==> src/rtl/la_oai221_bist_if.sv <==
// Control/status and cell-side bundle for the oai221 BIST sequencer.
// Signals: start, vec, z_in, busy, done, pass, err_count, fail_valid, fail_vec, signature.
interface la_oai221_bist_if #(
  parameter int ERRW = 6
);
  logic            start;
  logic [4:0]      vec;
  logic            z_in;
  logic            busy;
  logic            done;
  logic            pass;
  logic [ERRW-1:0] err_count;
  logic            fail_valid;
  logic [4:0]      fail_vec;
  logic [15:0]     signature;

  modport master (
    output start,
    output z_in,
    input  vec,
    input  busy,
    input  done,
    input  pass,
    input  err_count,
    input  fail_valid,
    input  fail_vec,
    input  signature
  );

  modport slave (
    input  start,
    input  z_in,
    output vec,
    output busy,
    output done,
    output pass,
    output err_count,
    output fail_valid,
    output fail_vec,
    output signature
  );
endinterface

==> src/rtl/la_oai221_bist.sv <==
// BIST sequencer screening one oai221 cell: z = ~((a0|a1)&(b0|b1)&c0).
// Ports: clk, reset (sync, active-high), bus (slave): start/vec/z_in in/out,
//   busy/done/pass/err_count/fail_valid/fail_vec/signature status.
// Optional: LA_OAI221_BIST_MISR_EN adds a 16-bit MISR over sampled z_in.
module la_oai221_bist #(
  parameter string PROP   = "DEFAULT",
  parameter int    SETTLE = 2,
  parameter int    ERRW   = 6
) (
  input  logic              clk,
  input  logic              reset,
  la_oai221_bist_if.slave   bus
);

  localparam int CW = (SETTLE > 1) ? $clog2(SETTLE) : 1;
  localparam logic [CW-1:0] WLAST =
    (SETTLE > 0) ? CW'(SETTLE - 1) : '0;

  typedef enum logic [2:0] {
    S_IDLE,
    S_APPLY,
    S_WAIT,
    S_CHECK,
    S_DONE
  } state_t;

  state_t          state;
  logic [4:0]      idx;
  logic [CW-1:0]   wcnt;
  logic [4:0]      vec_q;
  logic            busy_q;
  logic            done_q;
  logic            pass_q;
  logic [ERRW-1:0] err_q;
  logic            fv_q;
  logic [4:0]      fvec_q;

  logic golden;
  logic mism;
  logic sat;
  logic accept;

  assign golden = ~((vec_q[0] | vec_q[1]) &
                    (vec_q[2] | vec_q[3]) &
                    vec_q[4]);
  assign mism   = bus.z_in != golden;
  assign sat    = &err_q;
  assign accept = bus.start &&
                  (state == S_IDLE || state == S_DONE);

  always_ff @(posedge clk) begin
    if (reset) begin
      state  <= S_IDLE;
      idx    <= '0;
      wcnt   <= '0;
      vec_q  <= '0;
      busy_q <= 1'b0;
      done_q <= 1'b0;
      pass_q <= 1'b0;
      err_q  <= '0;
      fv_q   <= 1'b0;
      fvec_q <= '0;
    end else begin
      unique case (state)
        S_IDLE, S_DONE: begin
          if (bus.start) begin
            state  <= S_APPLY;
            idx    <= '0;
            busy_q <= 1'b1;
            done_q <= 1'b0;
            pass_q <= 1'b0;
            err_q  <= '0;
            fv_q   <= 1'b0;
            fvec_q <= '0;
          end
        end
        S_APPLY: begin
          vec_q <= idx;
          wcnt  <= '0;
          state <= (SETTLE == 0) ? S_CHECK : S_WAIT;
        end
        S_WAIT: begin
          if (wcnt == WLAST) begin
            state <= S_CHECK;
          end else begin
            wcnt <= wcnt + 1'b1;
          end
        end
        S_CHECK: begin
          if (mism) begin
            if (!sat) err_q <= err_q + 1'b1;
            if (!fv_q) begin
              fv_q   <= 1'b1;
              fvec_q <= vec_q;
            end
          end
          if (idx == 5'd31) begin
            state  <= S_DONE;
            busy_q <= 1'b0;
            done_q <= 1'b1;
            // final mismatch counts too
            pass_q <= !(fv_q || mism);
          end else begin
            idx   <= idx + 5'd1;
            state <= S_APPLY;
          end
        end
        default: state <= S_IDLE;
      endcase
    end
  end

  assign bus.vec        = vec_q;
  assign bus.busy       = busy_q;
  assign bus.done       = done_q;
  assign bus.pass       = pass_q;
  assign bus.err_count  = err_q;
  assign bus.fail_valid = fv_q;
  assign bus.fail_vec   = fvec_q;

`ifdef LA_OAI221_BIST_MISR_EN
  logic [15:0] sig_q;

  always_ff @(posedge clk) begin
    if (reset) begin
      sig_q <= '0;
    end else if (accept) begin
      sig_q <= 16'hFFFF;
    end else if (state == S_CHECK) begin
      sig_q <= {sig_q[14:0], 1'b0} ^
               ((sig_q[15] ^ bus.z_in) ? 16'h1021 : 16'h0);
    end
  end

  assign bus.signature = sig_q;
`else
  assign bus.signature = 16'h0;
`endif

endmodule

==> src/flat_wrapper.sv <==
// flat-port wrapper written by rule: the top's interface ports become plain ports
module la_oai221_bist_flat 
#(
  parameter string PROP   = "       ",
  parameter int    SETTLE = 2,
  parameter int    ERRW   = 6
)
  (clk, reset, bus_start, bus_z_in, bus_vec, bus_busy, bus_done, bus_pass, bus_err_count, bus_fail_valid, bus_fail_vec, bus_signature);
  la_oai221_bist_if #(.ERRW(ERRW)) bus_i ();
  input  logic clk;
  input  logic reset;
  input wire logic [$bits(bus_i.start)-1:0] bus_start;
  input wire logic [$bits(bus_i.z_in)-1:0] bus_z_in;
  output wire logic [$bits(bus_i.vec)-1:0] bus_vec;
  output wire logic [$bits(bus_i.busy)-1:0] bus_busy;
  output wire logic [$bits(bus_i.done)-1:0] bus_done;
  output wire logic [$bits(bus_i.pass)-1:0] bus_pass;
  output wire logic [$bits(bus_i.err_count)-1:0] bus_err_count;
  output wire logic [$bits(bus_i.fail_valid)-1:0] bus_fail_valid;
  output wire logic [$bits(bus_i.fail_vec)-1:0] bus_fail_vec;
  output wire logic [$bits(bus_i.signature)-1:0] bus_signature;
  assign bus_i.start = bus_start;
  assign bus_i.z_in = bus_z_in;
  assign bus_vec = bus_i.vec;
  assign bus_busy = bus_i.busy;
  assign bus_done = bus_i.done;
  assign bus_pass = bus_i.pass;
  assign bus_err_count = bus_i.err_count;
  assign bus_fail_valid = bus_i.fail_valid;
  assign bus_fail_vec = bus_i.fail_vec;
  assign bus_signature = bus_i.signature;
  la_oai221_bist #(.PROP(PROP), .SETTLE(SETTLE), .ERRW(ERRW)) u_core (.clk(clk), .reset(reset), .bus(bus_i));
endmodule
==> config.mk <==
export PLATFORM = asap7
export DESIGN_NAME = la_oai221_bist_flat
export DESIGN_NICKNAME = d
export VERILOG_FILES = /design/src/rtl/la_oai221_bist_if.sv /design/src/rtl/la_oai221_bist.sv /design/src/flat_wrapper.sv
export SDC_FILE = /design/constraint.sdc
export NUM_CORES = 1
export LEC_CHECK = 0
export ABC_CLOCK_PERIOD_IN_PS = 450
export BUFFER_PORTS_ARGS = -buffer_cell BUFx2_ASAP7_75t_R
export CAP_MARGIN = 20
export CORE_AREA = 1 1 9.1 9.3
export CORNER = TC
export CTS_CLUSTER_SIZE = 24
export DETAILED_ROUTE_END_ITERATION = 16
export DIE_AREA = 0 0 10.1 10.3
export PLACE_DENSITY = 0.62
export REMOVE_ABC_BUFFERS = 1
export SETUP_SLACK_MARGIN = 2.0
export SLEW_MARGIN = 20
export SYNTH_ARGS = -nofsm -noshare
export SYNTH_HDL_FRONTEND = slang
export SYNTH_SLANG_ARGS = --single-unit
==> constraint.sdc <==
# times in ps, capacitances in fF
create_clock -name clk -period 450 [get_ports clk]
set_clock_uncertainty 20 [all_clocks]
set_input_delay 45 -clock clk [delete_from_list [all_inputs] [get_ports clk]]
set_output_delay 45 -clock clk [all_outputs]
set_load 3 [all_outputs]
=== Word level (Yosys, flattened, before mapping) ===
Cells that the tools add are included.
Widths: inputs -> output; s select.

* Input port bits: 4
* Flip-flop bits (word level): 29
* Word-level logic and storage cells: 70

* Eq/ne operators: 13
* Reduce and logical (&&, ||, !) cells: 13
* Bitwise logic cells: 5
* Muxes and demuxes: 26
* $add $sub $neg: 3

{| class="wikitable"
|+ Operator list
! cell !! count
|-
| $mux 5 || 4
|-
| $pmux 5 s2 || 2
|-
| $mux 6 || 3
|-
| $pmux 3 s4 || 1
|-
| $pmux 6 s2 || 1
|-
| $pmux 1 s2 || 5
|-
| $mux 3 || 3
|-
| $reduce_and 3->1 || 3
|-
| $ne 2x2->1 const B || 4
|-
| $reduce_and 4->1 || 2
|-
| $mux 1 || 7
|-
| $add 6x1->6 const B || 1
|-
| $eq 3x2->1 const B || 2
|-
| $ne 2x1->1 const B || 3
|-
| $reduce_and 6->1 || 1
|-
| $add 5x1->5 const B || 1
|-
| $eq 5x5->1 const B || 1
|-
| $reduce_bool 2->1 || 2
|-
| $eq 3x1->1 const B || 1
|-
| $eq 3x3->1 const B || 1
|-
| $logic_not 3->1 || 1
|-
| $and 1x1->1 || 2
|-
| $or 1x1->1 || 2
|-
| $reduce_and 2->1 || 1
|-
| 6 further kinds || 6
|}

=== Longest topological paths before layout ===
Gate-level depths: netlist (run 1).

* Word-level depth: 9
* Gate-level depth with buffers: 7
* Depth with buffers taken out: 5

=== Worst setup path after synthesis (run 1) ===
OpenSTA, ideal clock, no wires.

* Path type: reg-to-reg
* From: reg u_core.state[2]
* To: reg u_core.fvec_q[0] (netlist: u_core.bus.fail_vec[0])
* Path buffers: 1
* Path slack: 166.8 ps
* Data arrival time: 242.6 ps
* Stages on the path, launching flop included: 7
* Period minus slack after synthesis: 283.2 ps
* Library setup time: 20.6 ps
* Cell sequence: DFFHQNx1 > INVx1 > OR3x1 > BUFx6f > OR3x1 > OR4x1 > NAND2x1

* Longest elaborated chain between the ends: 4
* Elaborated cells between the ends (all ways): 10
* Those cells by class: eq/ne: 5; mux: 1; reduce/logical: 4

{| class="wikitable"
|+ RTL lines
! what !! RTL line !! RTL
|-
| start, declared || la_oai221_bist.sv:27 || <nowiki>state_t state;</nowiki>
|-
| start signal, assigned || la_oai221_bist.sv:80 || <nowiki>state <= (SETTLE == 0) ? S_CHECK : S_WAIT;</nowiki>
|-
| $eq 3x3->1 / $logic_not 3->1 (equally long branches) || -- ||
|-
| $reduce_or 2->1 || la_oai221_bist.sv:64 || <nowiki>unique case (state)</nowiki>
|-
| $ne 2x2->1 (no line) / $reduce_bool 2->1 (equally long branches) || -- ||
|-
| $reduce_and 4->1 (no line) || -- ||
|-
| end signal, assigned || la_oai221_bist.sv:94 || <nowiki>fvec_q <= vec_q;</nowiki>
|-
| end, declared || la_oai221_bist.sv:36 || <nowiki>logic [4:0] fvec_q;</nowiki>
|}

Parallel ways exist; a longest one is shown, timed or not.
A chain may end at the register's enable or synchronous reset.

=== Worst setup path after layout (run 1) ===
Same ends and word-level chain as after synthesis.

==> run summary, run 1 <==
WORST SETUP PATH
------------------------------------------------------------------------------------------
Sequence of cells on the critical path                                        INVx1, OR3x1, OR3x1, OR4x1, NAND2x1
Critical path's top delay family                                              simple AND/OR/NAND/NOR gates
Endpoint class of the critical path                                              flip-flop
Logic depth of the worst register-to-register path                                       5
Critical path data required time                                                    468 ps
Crit Path Max Fanout                                                                    12
R2r setup slk                                                                       137 ps
Standard cell with the maximum stage delay on the critical path                   DFFHQNx1
Most repeated library cell on the critical path                                      OR3x1
CP peak stage delay                                                                  73 ps
CP Data Arrival Time                                                                331 ps
Crit path buf inv count                                                                  1
Startpoint of the most critical register-to-register path                     u_core.state[2]
End of the worst register-to-register path                                    u_core.bus.fail_vec[0]
Crit Path Category                                                            flip-flop to flip-flop
Critical path launch point type                                                  flip-flop

CTS
------------------------------------------------------------------------------------------
Clock tree from TritonCTS                                                            built
Largest buffer count on any clock path                                                   2
Cell at the root of the clock tree                                                   BUFx2
H-tree levels                                                                            2
TritonCTS buffer count                                                                   5
Number of sinks on the clock net                                                        29
CTS hold repair buffers                                                                  0
Total of cells resized after clock tree synthesis                                        0
Clock edge transition at the registers on the reported setup and hold paths          28 ps
Post-CTS setup buffers                                                                   0
Skew-Pair Late Insertion Delay                                                       50 ps

FINAL LAYOUT
------------------------------------------------------------------------------------------
Number of antenna diodes                                                                 0
Net count, final                                                                       210
Storage element area                                                             8.456 um2
Relative area change from synthesis to final layout                                 11.48%
Fraction of the core area covered by cells at the end of the flow                   0.3823
Footprint of the multi-input gates                                               10.51 um2
Final cell area excluding filler cells                                           24.92 um2
Fraction of final layout cells with drive strength greater than 1                   0.2816
Filler cell count                                                                      361

PLACEMENT
------------------------------------------------------------------------------------------
Pre-CTS setup slack                                                               140.5 ps
HPWL after detailed placement                                                     296.4 um
Placed cell areas                                                                24.36 um2
Placer's final routability congestion estimate                                      0.5216
Port bufs                                                                               23

STA
------------------------------------------------------------------------------------------
Final count of pins violating max slew                                                   0
Maximum operating frequency                                                       3194 MHz
Slew at the pin with the worst max-slew slack                                     119.6 ps
Minimum setup slack in the final design                                           136.9 ps
Final count of negative-setup-slack endpoints                                            0
Sum of negative setup slack                                                           0 ps
Time the worst path needs with I/O delays and setup                               313.1 ps
Slew headroom                                                                       0.6264
Setup repair after global routing missed its margin                                     no
Final period utilization                                                            0.6958
Final hold violations                                                                    0
Worst hold margin                                                                 16.80 ps

DIE
------------------------------------------------------------------------------------------
Area inside the core boundary                                                    65.17 um2
Die Width                                                                         10.10 um
Initial Utilization                                                                 0.3429
Vertical die dimension                                                            10.30 um
Num ports                                                                               40
Total die area                                                                   104.0 um2
Row count                                                                               30

JOB
------------------------------------------------------------------------------------------
Max-cap viol count                                                                       0

ROUTE
------------------------------------------------------------------------------------------
Length of routed M3 wiring                                                          193 um
Via total after detailed routing                                                     1,612
Residual DRC                                                                             0
Iter 0 DRT Violations                                                                   54
DRT M2 WL                                                                           163 um
DR WL M4                                                                             35 um
Average wire per cell in the routed design                                        1.538 um
Number of nets with antenna violations after detailed routing                            0
Routed via count divided by cell count                                               6.060
Routed WL                                                                           409 um
Number of optimization iterations in the first detailed-route pass                       3

SYNTHESIS
------------------------------------------------------------------------------------------
Top cells by area in the synthesized netlist                                  DFFHQNx1, BUFx2, OR4x1, INVx1, NAND2x1
Gate count after technology mapping                                                    187
Register bit count reported by yosys                                                    29
Synth Area per Inst                                                             0.1195 um2
Portion of synthesized cell area occupied by the leading cell type                  0.3783
Count of different cell masters after synthesis                                         29
Library cell with the largest summed area after synthesis                         DFFHQNx1
Post-Synthesis Cell Area                                                         22.35 um2
Post-synthesis sequential area ratio                                                0.3783
Yosys Warn Count                                                                         1

POWER
------------------------------------------------------------------------------------------
Switch Pwr                                                                        67.00 uW
Seq pwr share                                                                        0.488
Power share of the combinational group                                               0.292
Leakage                                                                         0.02041 uW
Maximum ir drop on the vdd rail                                                   1.578 mV
Power Internal                                                                    130.8 uW
Power density cells                                                            7938 nW/um2
Clock Power Share                                                                    0.219
Fraction of power spent switching nets                                              0.3387

STATUS
------------------------------------------------------------------------------------------
Outcome                                                                       finished clean

GLOBAL ROUTE
------------------------------------------------------------------------------------------
All-layer global routing usage                                                     0.05042
Global route total overflow                                                              0
Vias in the first global route                                                       1,536
Maximum number of pins on one net before global-route repair                            22
Global-route wire length before repair                                              686 um

MIN PATH
------------------------------------------------------------------------------------------
Cell count of the worst hold path                                                        2
Destination of the worst hold path                                            u_core.bus.pass
Hold crit path type                                                           input pin to flip-flop
HP Start                                                                             reset

cells by family (layout without fill, tap and decap cells):
family                 after synthesis  after routing  share of synthesized area
flip-flops                          29             29                     0.3783
AO/OA/AOI/OAI                       38             38                     0.1963
XOR/XNOR                             3              3                    0.02153
AND/OR/NAND/NOR                     61             61                     0.2524
other                                1             16                   0.001957
buffers and inverters               55             59                     0.1494
synth_stat cells:
master	instances
AND4x1	1
OR4x1	13
AND3x1	8
BUFx2	22
OA21x2	6
AO33x2	1
BUFx6f	2
OA31x2	1
DFFHQNx1	29
XNOR2x2	1
OR5x1	2
AO32x1	3
BUFx3	2
OR3x1	7
OA22x2	1
NAND2x1	13
AO21x1	8
OAI21x1	1
OR2x2	3
AOI21x1	4
AO221x1	4
AND3x2	1
XOR2x2	2
TIELOx1	1
AND5x1	1
NOR2x1	9
INVx1	29
OA211x2	9
AND2x2	3
layout by cell type (no fill, tap or decap), drive strengths merged:
cell    count
AOI21       4
XOR2        2
OR2         3
NAND2      13
OR4        13
OA31        1
INV        29
AND2        3
AO32        3
NOR2        9
AND4        1
OAI21       1
TIELO      16
DFFHQN     29
AND3        9
OR5         2
AO21        8
AO221       4
AND5        1
OA211       9
AO33        1
OA21        6
OR3         7
OA22        1
XNOR2       1
BUF        30
routing by layer:
layer  GRT usage  share of wire  vias up
M7             0              0        -
M2        0.1118           0.40      850
M5       0.01986          0.039        0
M1             -              -      644
M6             0              0        0
M4       0.02110          0.086       29
M3       0.09450           0.47       89
worst max path at each step:
stage | depth (start not counted) | end | slack (ps) | startpoint
final | 5 | u_core.bus.fail_vec[0] | 137 | u_core.state[2]
after global routing | 5 | u_core.bus.fail_vec[2] | 128 | u_core.state[2]
after CTS | 5 | u_core.bus.fail_vec[0] | 140 | u_core.state[2]
after detailed placement | 5 | u_core.bus.fail_vec[0] | 140 | u_core.state[2]
after global placement | 5 | u_core.bus.fail_vec[4] | 141 | u_core.state[2]
after floorplan | 5 | u_core.bus.fail_vec[0] | 164 | u_core.state[2]
area by class of cell:
cell class | count | area share
clock buffers | 7 | 0.02224
multi-input cells | 102 | 0.4219
flip-flops and latches | 29 | 0.3394
well taps | 60 | 0.07022
tie cells | 16 | 0.02809
inverters | 29 | 0.05091
repair buffers | 23 | 0.06729
sequential cells by signal, indices dropped and copies added, names as in the netlist:
| name | cells |
|---|---|
| u_core.bus.err_count | 6 |
| u_core.bus.fail_vec | 5 |
| u_core.bus.vec | 5 |
| u_core.idx | 5 |
| u_core.state | 3 |
| u_core.bus.busy | 1 |
| u_core.bus.done | 1 |
| u_core.bus.fail_valid | 1 |
| u_core.bus.pass | 1 |
| u_core.wcnt | 1 |
power by group through the flow:
stage | combinational [uW] | clock (uW) | sequential (uW)
floorplan | 47.6 | 0 | 98.7
global placement | 58.0 | 0 | 100
detailed placement | 57.9 | 0 | 99.9
CTS | 58.0 | 43.8 | 96.5
global route | 60.9 | 45.7 | 97.2
finish | 57.8 | 43.4 | 96.6
stage by stage:
stage               std cells  total power (uW)
floorplan                 176             146.3
global placement          259             158.0
detailed placement        259             157.7
CTS                       266             198.3
global route              266             203.8
finish                    266             197.8
worst reg2reg max path: stages, from the launching register on:
cell and delay [ps]:
DFFHQNx1 73, INVx1 29, OR3x1 66, OR3x1 55, OR4x1 45, NAND2x1 13
No activity file was read; power rests on OpenSTA's default activity.
==> run 2: changes to the inputs <==
ABC_CLOCK_PERIOD_IN_PS = 330   (was 450)
clock period = 330 ps   (was 450 ps; I/O delays follow)
==> run 2 against run 1 <==
Critical path depth is the same; flip-flop and latch count is the same; die area is the same; power grew 47%; highest routed layer unchanged.
==> run summary, run 2 (synthesis gave the netlist of run 1 again) <==
DIE
------------------------------------------------------------------------------------------
Initial Utilization                                                                 0.3429
Area inside the core boundary                                                    65.17 um2
Row count                                                                               30
Die Width                                                                         10.10 um
Vertical die dimension                                                            10.30 um
Num ports                                                                               40
Total die area                                                                   104.0 um2

ROUTE
------------------------------------------------------------------------------------------
Number of optimization iterations in the first detailed-route pass                       4
Residual DRC                                                                             0
Length of routed M3 wiring                                                          197 um
DRT M2 WL                                                                           172 um
Iter 0 DRT Violations                                                                   56
Routed WL                                                                           420 um
DR WL M4                                                                             34 um
Number of nets with antenna violations after detailed routing                            0
Routed via count divided by cell count                                               5.894
Average wire per cell in the routed design                                        1.538 um
Via total after detailed routing                                                     1,609

CTS
------------------------------------------------------------------------------------------
CTS hold repair buffers                                                                  0
Largest buffer count on any clock path                                                   2
Post-CTS setup buffers                                                                   0
Skew-Pair Late Insertion Delay                                                       51 ps
TritonCTS buffer count                                                                   5
Total of cells resized after clock tree synthesis                                        0
H-tree levels                                                                            2
Clock edge transition at the registers on the reported setup and hold paths          30 ps
Clock tree from TritonCTS                                                            built
Number of sinks on the clock net                                                        29
Cell at the root of the clock tree                                                   BUFx2

FINAL LAYOUT
------------------------------------------------------------------------------------------
Footprint of the multi-input gates                                               10.51 um2
Relative area change from synthesis to final layout                                 14.94%
Fraction of final layout cells with drive strength greater than 1                   0.3052
Most frequent cells in the layout                                             INVx1, DFFHQNx1, BUFx2, TIELOx1
Filler cell count                                                                      368
Net count, final                                                                       216
Largest register FFs                                                                     6
Storage element area                                                             8.456 um2
Number of antenna diodes                                                                 0
Finished Layout Cells                                                                  273

POWER
------------------------------------------------------------------------------------------
Maximum ir drop on the vdd rail                                                   2.262 mV
Power share of the combinational group                                               0.284
Power Internal                                                                    195.7 uW
Power density cells                                                           11,290 nW/um2
Switch Pwr                                                                        94.33 uW
Clock Power Share                                                                    0.264
Leakage                                                                         0.02180 uW
Seq pwr share                                                                        0.452
Fraction of power spent switching nets                                              0.3252

STA
------------------------------------------------------------------------------------------
Final count of negative-setup-slack endpoints                                            0
Final hold violations                                                                    0
Time the worst path needs with I/O delays and setup                               295.4 ps
Final period utilization                                                            0.8951
Minimum setup slack in the final design                                           34.62 ps
Sum of negative setup slack                                                           0 ps
Slew headroom                                                                       0.6479
Slew at the pin with the worst max-slew slack                                     112.7 ps
Final count of pins violating max slew                                                   0
Setup repair after global routing missed its margin                                     no
Maximum operating frequency                                                       3385 MHz

GLOBAL ROUTE
------------------------------------------------------------------------------------------
Vias in the first global route                                                       1,525
Global route total overflow                                                              0
Maximum number of pins on one net before global-route repair                            21
Global-route wire length before repair                                              659 um
All-layer global routing usage                                                     0.04944

PLACEMENT
------------------------------------------------------------------------------------------
Pre-CTS setup slack                                                               37.67 ps
HPWL after detailed placement                                                     311.8 um
Placer's final routability congestion estimate                                      0.5422
Placed insts                                                                           265
Port bufs                                                                               23

WORST SETUP PATH
------------------------------------------------------------------------------------------
Sequence of cells on the critical path                                        OR5x1, OR4x1, OAI21x1, AO21x1, AO33x2
Critical path's top delay family                                              simple AND/OR/NAND/NOR gates
Startpoint of the most critical register-to-register path                     u_core.idx[3]
Critical path launch point type                                                  flip-flop
Standard cell with the maximum stage delay on the critical path                   DFFHQNx1
Crit Path Max Fanout                                                                     5
Critical path startpoint                                                      u_core.idx[3]
Endpoint class of the critical path                                              flip-flop
Crit path buf inv count                                                                  0
Crit Path Category                                                            flip-flop to flip-flop
Critical path data required time                                                    348 ps
CP peak stage delay                                                                  70 ps
CP Data Arrival Time                                                                313 ps

MIN PATH
------------------------------------------------------------------------------------------
HP Start                                                                             reset
Hold crit path type                                                           input pin to flip-flop

STATUS
------------------------------------------------------------------------------------------
Outcome                                                                       finished clean

JOB
------------------------------------------------------------------------------------------
Max-cap viol count                                                                       0

## run 2: changes by cell type in the layout (fill, tap and decap cells not counted)
cell / before / now
BUFx10: 0 / 1
BUFx2: 29 / 28
BUFx3: 0 / 6
BUFx4f: 1 / 2
## run 2: area by class of cell
class                   instances  share of cell area
repair buffers                 29             0.08570
multi-input cells             102              0.4092
clock buffers                   8             0.03121
tie cells                      16             0.02724
flip-flops and latches         29              0.3292
well taps                      60             0.06810
inverters                      29             0.04938
## run 2: routing by layer
layer,part of all wire,global-route usage,vias to the layer above
M1,-,-,657
M2,0.41,0.1088,840
M3,0.47,0.09245,84
M4,0.081,0.02428,28
M5,0.033,0.01708,0
M6,0,0,0
M7,0,0,-
## run 2: worst register-to-register path, delay by kind of cell (launching register included)
kind,cells,stage delay [ps]
flops,1,70
simple gates,2,121
compound gates,3,71
## run 2: worst paths after layout
path | end | slack, ps | cells past startpoint
worst max-delay path | u_core.idx[1] | 35 | 5
worst min-delay path | u_core.bus.pass | 7 | 3
worst max register to register | u_core.idx[1] | 35 | 5
worst min register to register | u_core.bus.fail_valid | 36 | 1
## run 2: metrics by stage
stage	area [um2]	hold WS, ps	total power (uW)	util
2_1_floorplan	20.94	7.709	199.5	-
3_3_place_gp	24.89	36.92	218.2	0.3819
3_5_place_dp	24.89	36.85	218.6	0.3819
4_1_cts	25.69	5.852	291.5	0.3942
5_1_grt	25.69	6.624	299.9	0.3942
6_report	25.69	6.741	290.1	0.3942
## run 2: power by group through the flow
| stage | Combinational [uW] | Sequential, uW | Clock (uW) |
|---|---|---|---|
| after floorplan | 64.9 | 135 | 0 |
| after global placement | 82.6 | 136 | 0 |
| after detailed placement | 83.0 | 136 | 0 |
| after CTS | 83.1 | 131 | 77.5 |
| after global routing | 87.2 | 132 | 80.9 |
| final | 82.5 | 131 | 76.5 |
==> run 3: changes to the inputs <==
CORE_AREA = 1 1 7.6 7.8   (was 1 1 9.1 9.3)
DIE_AREA = 0 0 8.6 8.8   (was 0 0 10.1 10.3)
PLACE_DENSITY = 0.83   (was 0.62)
==> run 3 against run 2 <==
Critical path depth unchanged; routed wire length decreased by 5.7%; first-iteration DRC count is 1.8% higher; worst hold slack improved by 2.7 ps; critical path type unchanged; critical endpoint unchanged; utilization increased by 20 points; flip-flop and latch count unchanged; sequential share of layout area rose by 0.86 points; register-to-register slack worse by 5 ps; highest routed layer unchanged.
==> run summary, run 3 (synthesis gave the netlist of run 1 again) <==
STATUS
------------------------------------------------------------------------------------------
Outcome                                                                       finished clean

CTS
------------------------------------------------------------------------------------------
Largest buffer count on any clock path                                                   2
Cell at the root of the clock tree                                                   BUFx2
Post-CTS setup buffers                                                                   0
CTS hold repair buffers                                                                  0
Total of cells resized after clock tree synthesis                                        0
H-tree levels                                                                            2
Number of sinks on the clock net                                                        29
TritonCTS buffer count                                                                   5
Clock edge transition at the registers on the reported setup and hold paths          27 ps
Clock tree from TritonCTS                                                            built
Skew-Pair Late Insertion Delay                                                       49 ps

WORST SETUP PATH
------------------------------------------------------------------------------------------
Crit path buf inv count                                                                  0
Sequence of cells on the critical path                                        OR5x1, OR4x1, OAI21x1, AO21x1, AO33x2
Crit Path Category                                                            flip-flop to flip-flop
CP peak stage delay                                                                  72 ps
Critical path launch point type                                                  flip-flop
Crit Path Max Fanout                                                                     5
Endpoint class of the critical path                                              flip-flop
Critical path's top delay family                                              simple AND/OR/NAND/NOR gates
CP Data Arrival Time                                                                317 ps
Standard cell with the maximum stage delay on the critical path                   DFFHQNx1
Critical path data required time                                                    347 ps

ROUTE
------------------------------------------------------------------------------------------
Length of routed M3 wiring                                                          192 um
Routed WL                                                                           396 um
Iter 0 DRT Violations                                                                   57
Number of nets with antenna violations after detailed routing                            0
Via total after detailed routing                                                     1,632
Routed via count divided by cell count                                               6.277
Residual DRC                                                                             0
DRT M2 WL                                                                           156 um
Number of optimization iterations in the first detailed-route pass                       3
DR WL M4                                                                             29 um
Average wire per cell in the routed design                                        1.523 um

DIE
------------------------------------------------------------------------------------------
Row count                                                                               24
Die Width                                                                         8.600 um
Area inside the core boundary                                                    42.34 um2
Vertical die dimension                                                            8.800 um
Num ports                                                                               40
Initial Utilization                                                                 0.5279
Total die area                                                                   75.68 um2

GLOBAL ROUTE
------------------------------------------------------------------------------------------
All-layer global routing usage                                                     0.06588
Global route total overflow                                                              0
Maximum number of pins on one net before global-route repair                            21
Vias in the first global route                                                       1,549
Global-route wire length before repair                                              650 um

POWER
------------------------------------------------------------------------------------------
Maximum ir drop on the vdd rail                                                   2.045 mV
Power density cells                                                           10,880 nW/um2
Post-route total power                                                            272.4 uW
Leakage                                                                         0.02122 uW

FINAL LAYOUT
------------------------------------------------------------------------------------------
Most frequent cells in the layout                                             BUFx2, INVx1, DFFHQNx1, TIELOx1
Most common cell after layout, fill and taps aside                                   BUFx2
Filler cell count                                                                      250
Number of antenna diodes                                                                 0
Final cell area excluding filler cells                                           25.03 um2
Finished Layout Cells                                                                  260
Fraction of final layout cells with drive strength greater than 1                   0.3019
Net count, final                                                                       215
Relative area change from synthesis to final layout                                 12.00%
Largest register FFs                                                                     6

PLACEMENT
------------------------------------------------------------------------------------------
Placed cell areas                                                                24.45 um2
Placer's final routability congestion estimate                                      0.4894
HPWL after detailed placement                                                     286.6 um
Port bufs                                                                               23
Pre-CTS setup slack                                                               33.40 ps
Placed insts                                                                           252

STA
------------------------------------------------------------------------------------------
Sum of negative setup slack                                                           0 ps
Final period utilization                                                            0.9099
Time the worst path needs with I/O delays and setup                               300.3 ps
Slew at the pin with the worst max-slew slack                                     114.6 ps
Final count of negative-setup-slack endpoints                                            0
Maximum operating frequency                                                       3330 MHz
Minimum setup slack in the final design                                           29.73 ps
Slew headroom                                                                       0.6419
Final count of pins violating max slew                                                   0
Final hold violations                                                                    0
Setup repair after global routing missed its margin                                     no

MIN PATH
------------------------------------------------------------------------------------------
Hold crit path type                                                           input pin to flip-flop

JOB
------------------------------------------------------------------------------------------
Max-cap viol count                                                                       0

## run 3: cell types whose count changed in the layout (fill, tap and decap cells not counted), sizes merged
cell / previous run / this run
BUF: 37 / 36
## run 3: worst register-to-register path, delay by kind of cell, from the launching register on
| family | cells | stage delay [ps] |
|---|---|---|
| AOI/OAI and AO/OA | 3 | 72 |
| and+or+nand+nor | 2 | 124 |
| DFF | 1 | 72 |
## run 3: path summary, 6_finish.rpt
kind	start	to	slack, ps	depth (start not counted)
max	u_core.idx[2]	u_core.idx[1]	30	5
min	reset	u_core.bus.pass	9	3
max reg2reg	u_core.idx[2]	u_core.idx[1]	30	5
min reg2reg	u_core.bus.fail_valid	u_core.bus.fail_valid	36	1
## run 3: power by group
part           internal, uW  switching [uW]
combinational          36.7            46.0
sequential              120            10.9
clock                  24.2            34.4
## run 3: stage by stage
| stage | utilization | hold slack (ps) |
|---|---|---|
| final | 0.5913 | 9.474 |
| after global routing | 0.5913 | 8.782 |
| after CTS | 0.5913 | 8.676 |
| after detailed placement | 0.5775 | 37.08 |
| after global placement | 0.5775 | 36.62 |
| after floorplan | - | 7.709 |
## run 3: cell type report
type / count / area [um2] / area share
Inverter: 29 / 1.268 / 0.05067
Multi-Input combinational cell: 102 / 10.51 / 0.4199
Timing Repair Buffer: 28 / 2.114 / 0.08445
Tap cell: 48 / 1.400 / 0.05591
Sequential cell: 29 / 8.456 / 0.3378
Clock buffer: 8 / 0.5832 / 0.02330
Tie cell: 16 / 0.6998 / 0.02796
## run 3: layer usage
layer | vias up | GRT usage | share of wire
M1 | 655 | - | -
M2 | 852 | 0.1384 | 0.39
M3 | 90 | 0.1304 | 0.48
M4 | 35 | 0.02574 | 0.073
M5 | 0 | 0.02586 | 0.043
M6 | 0 | 0 | 0
M7 | - | 0 | 0
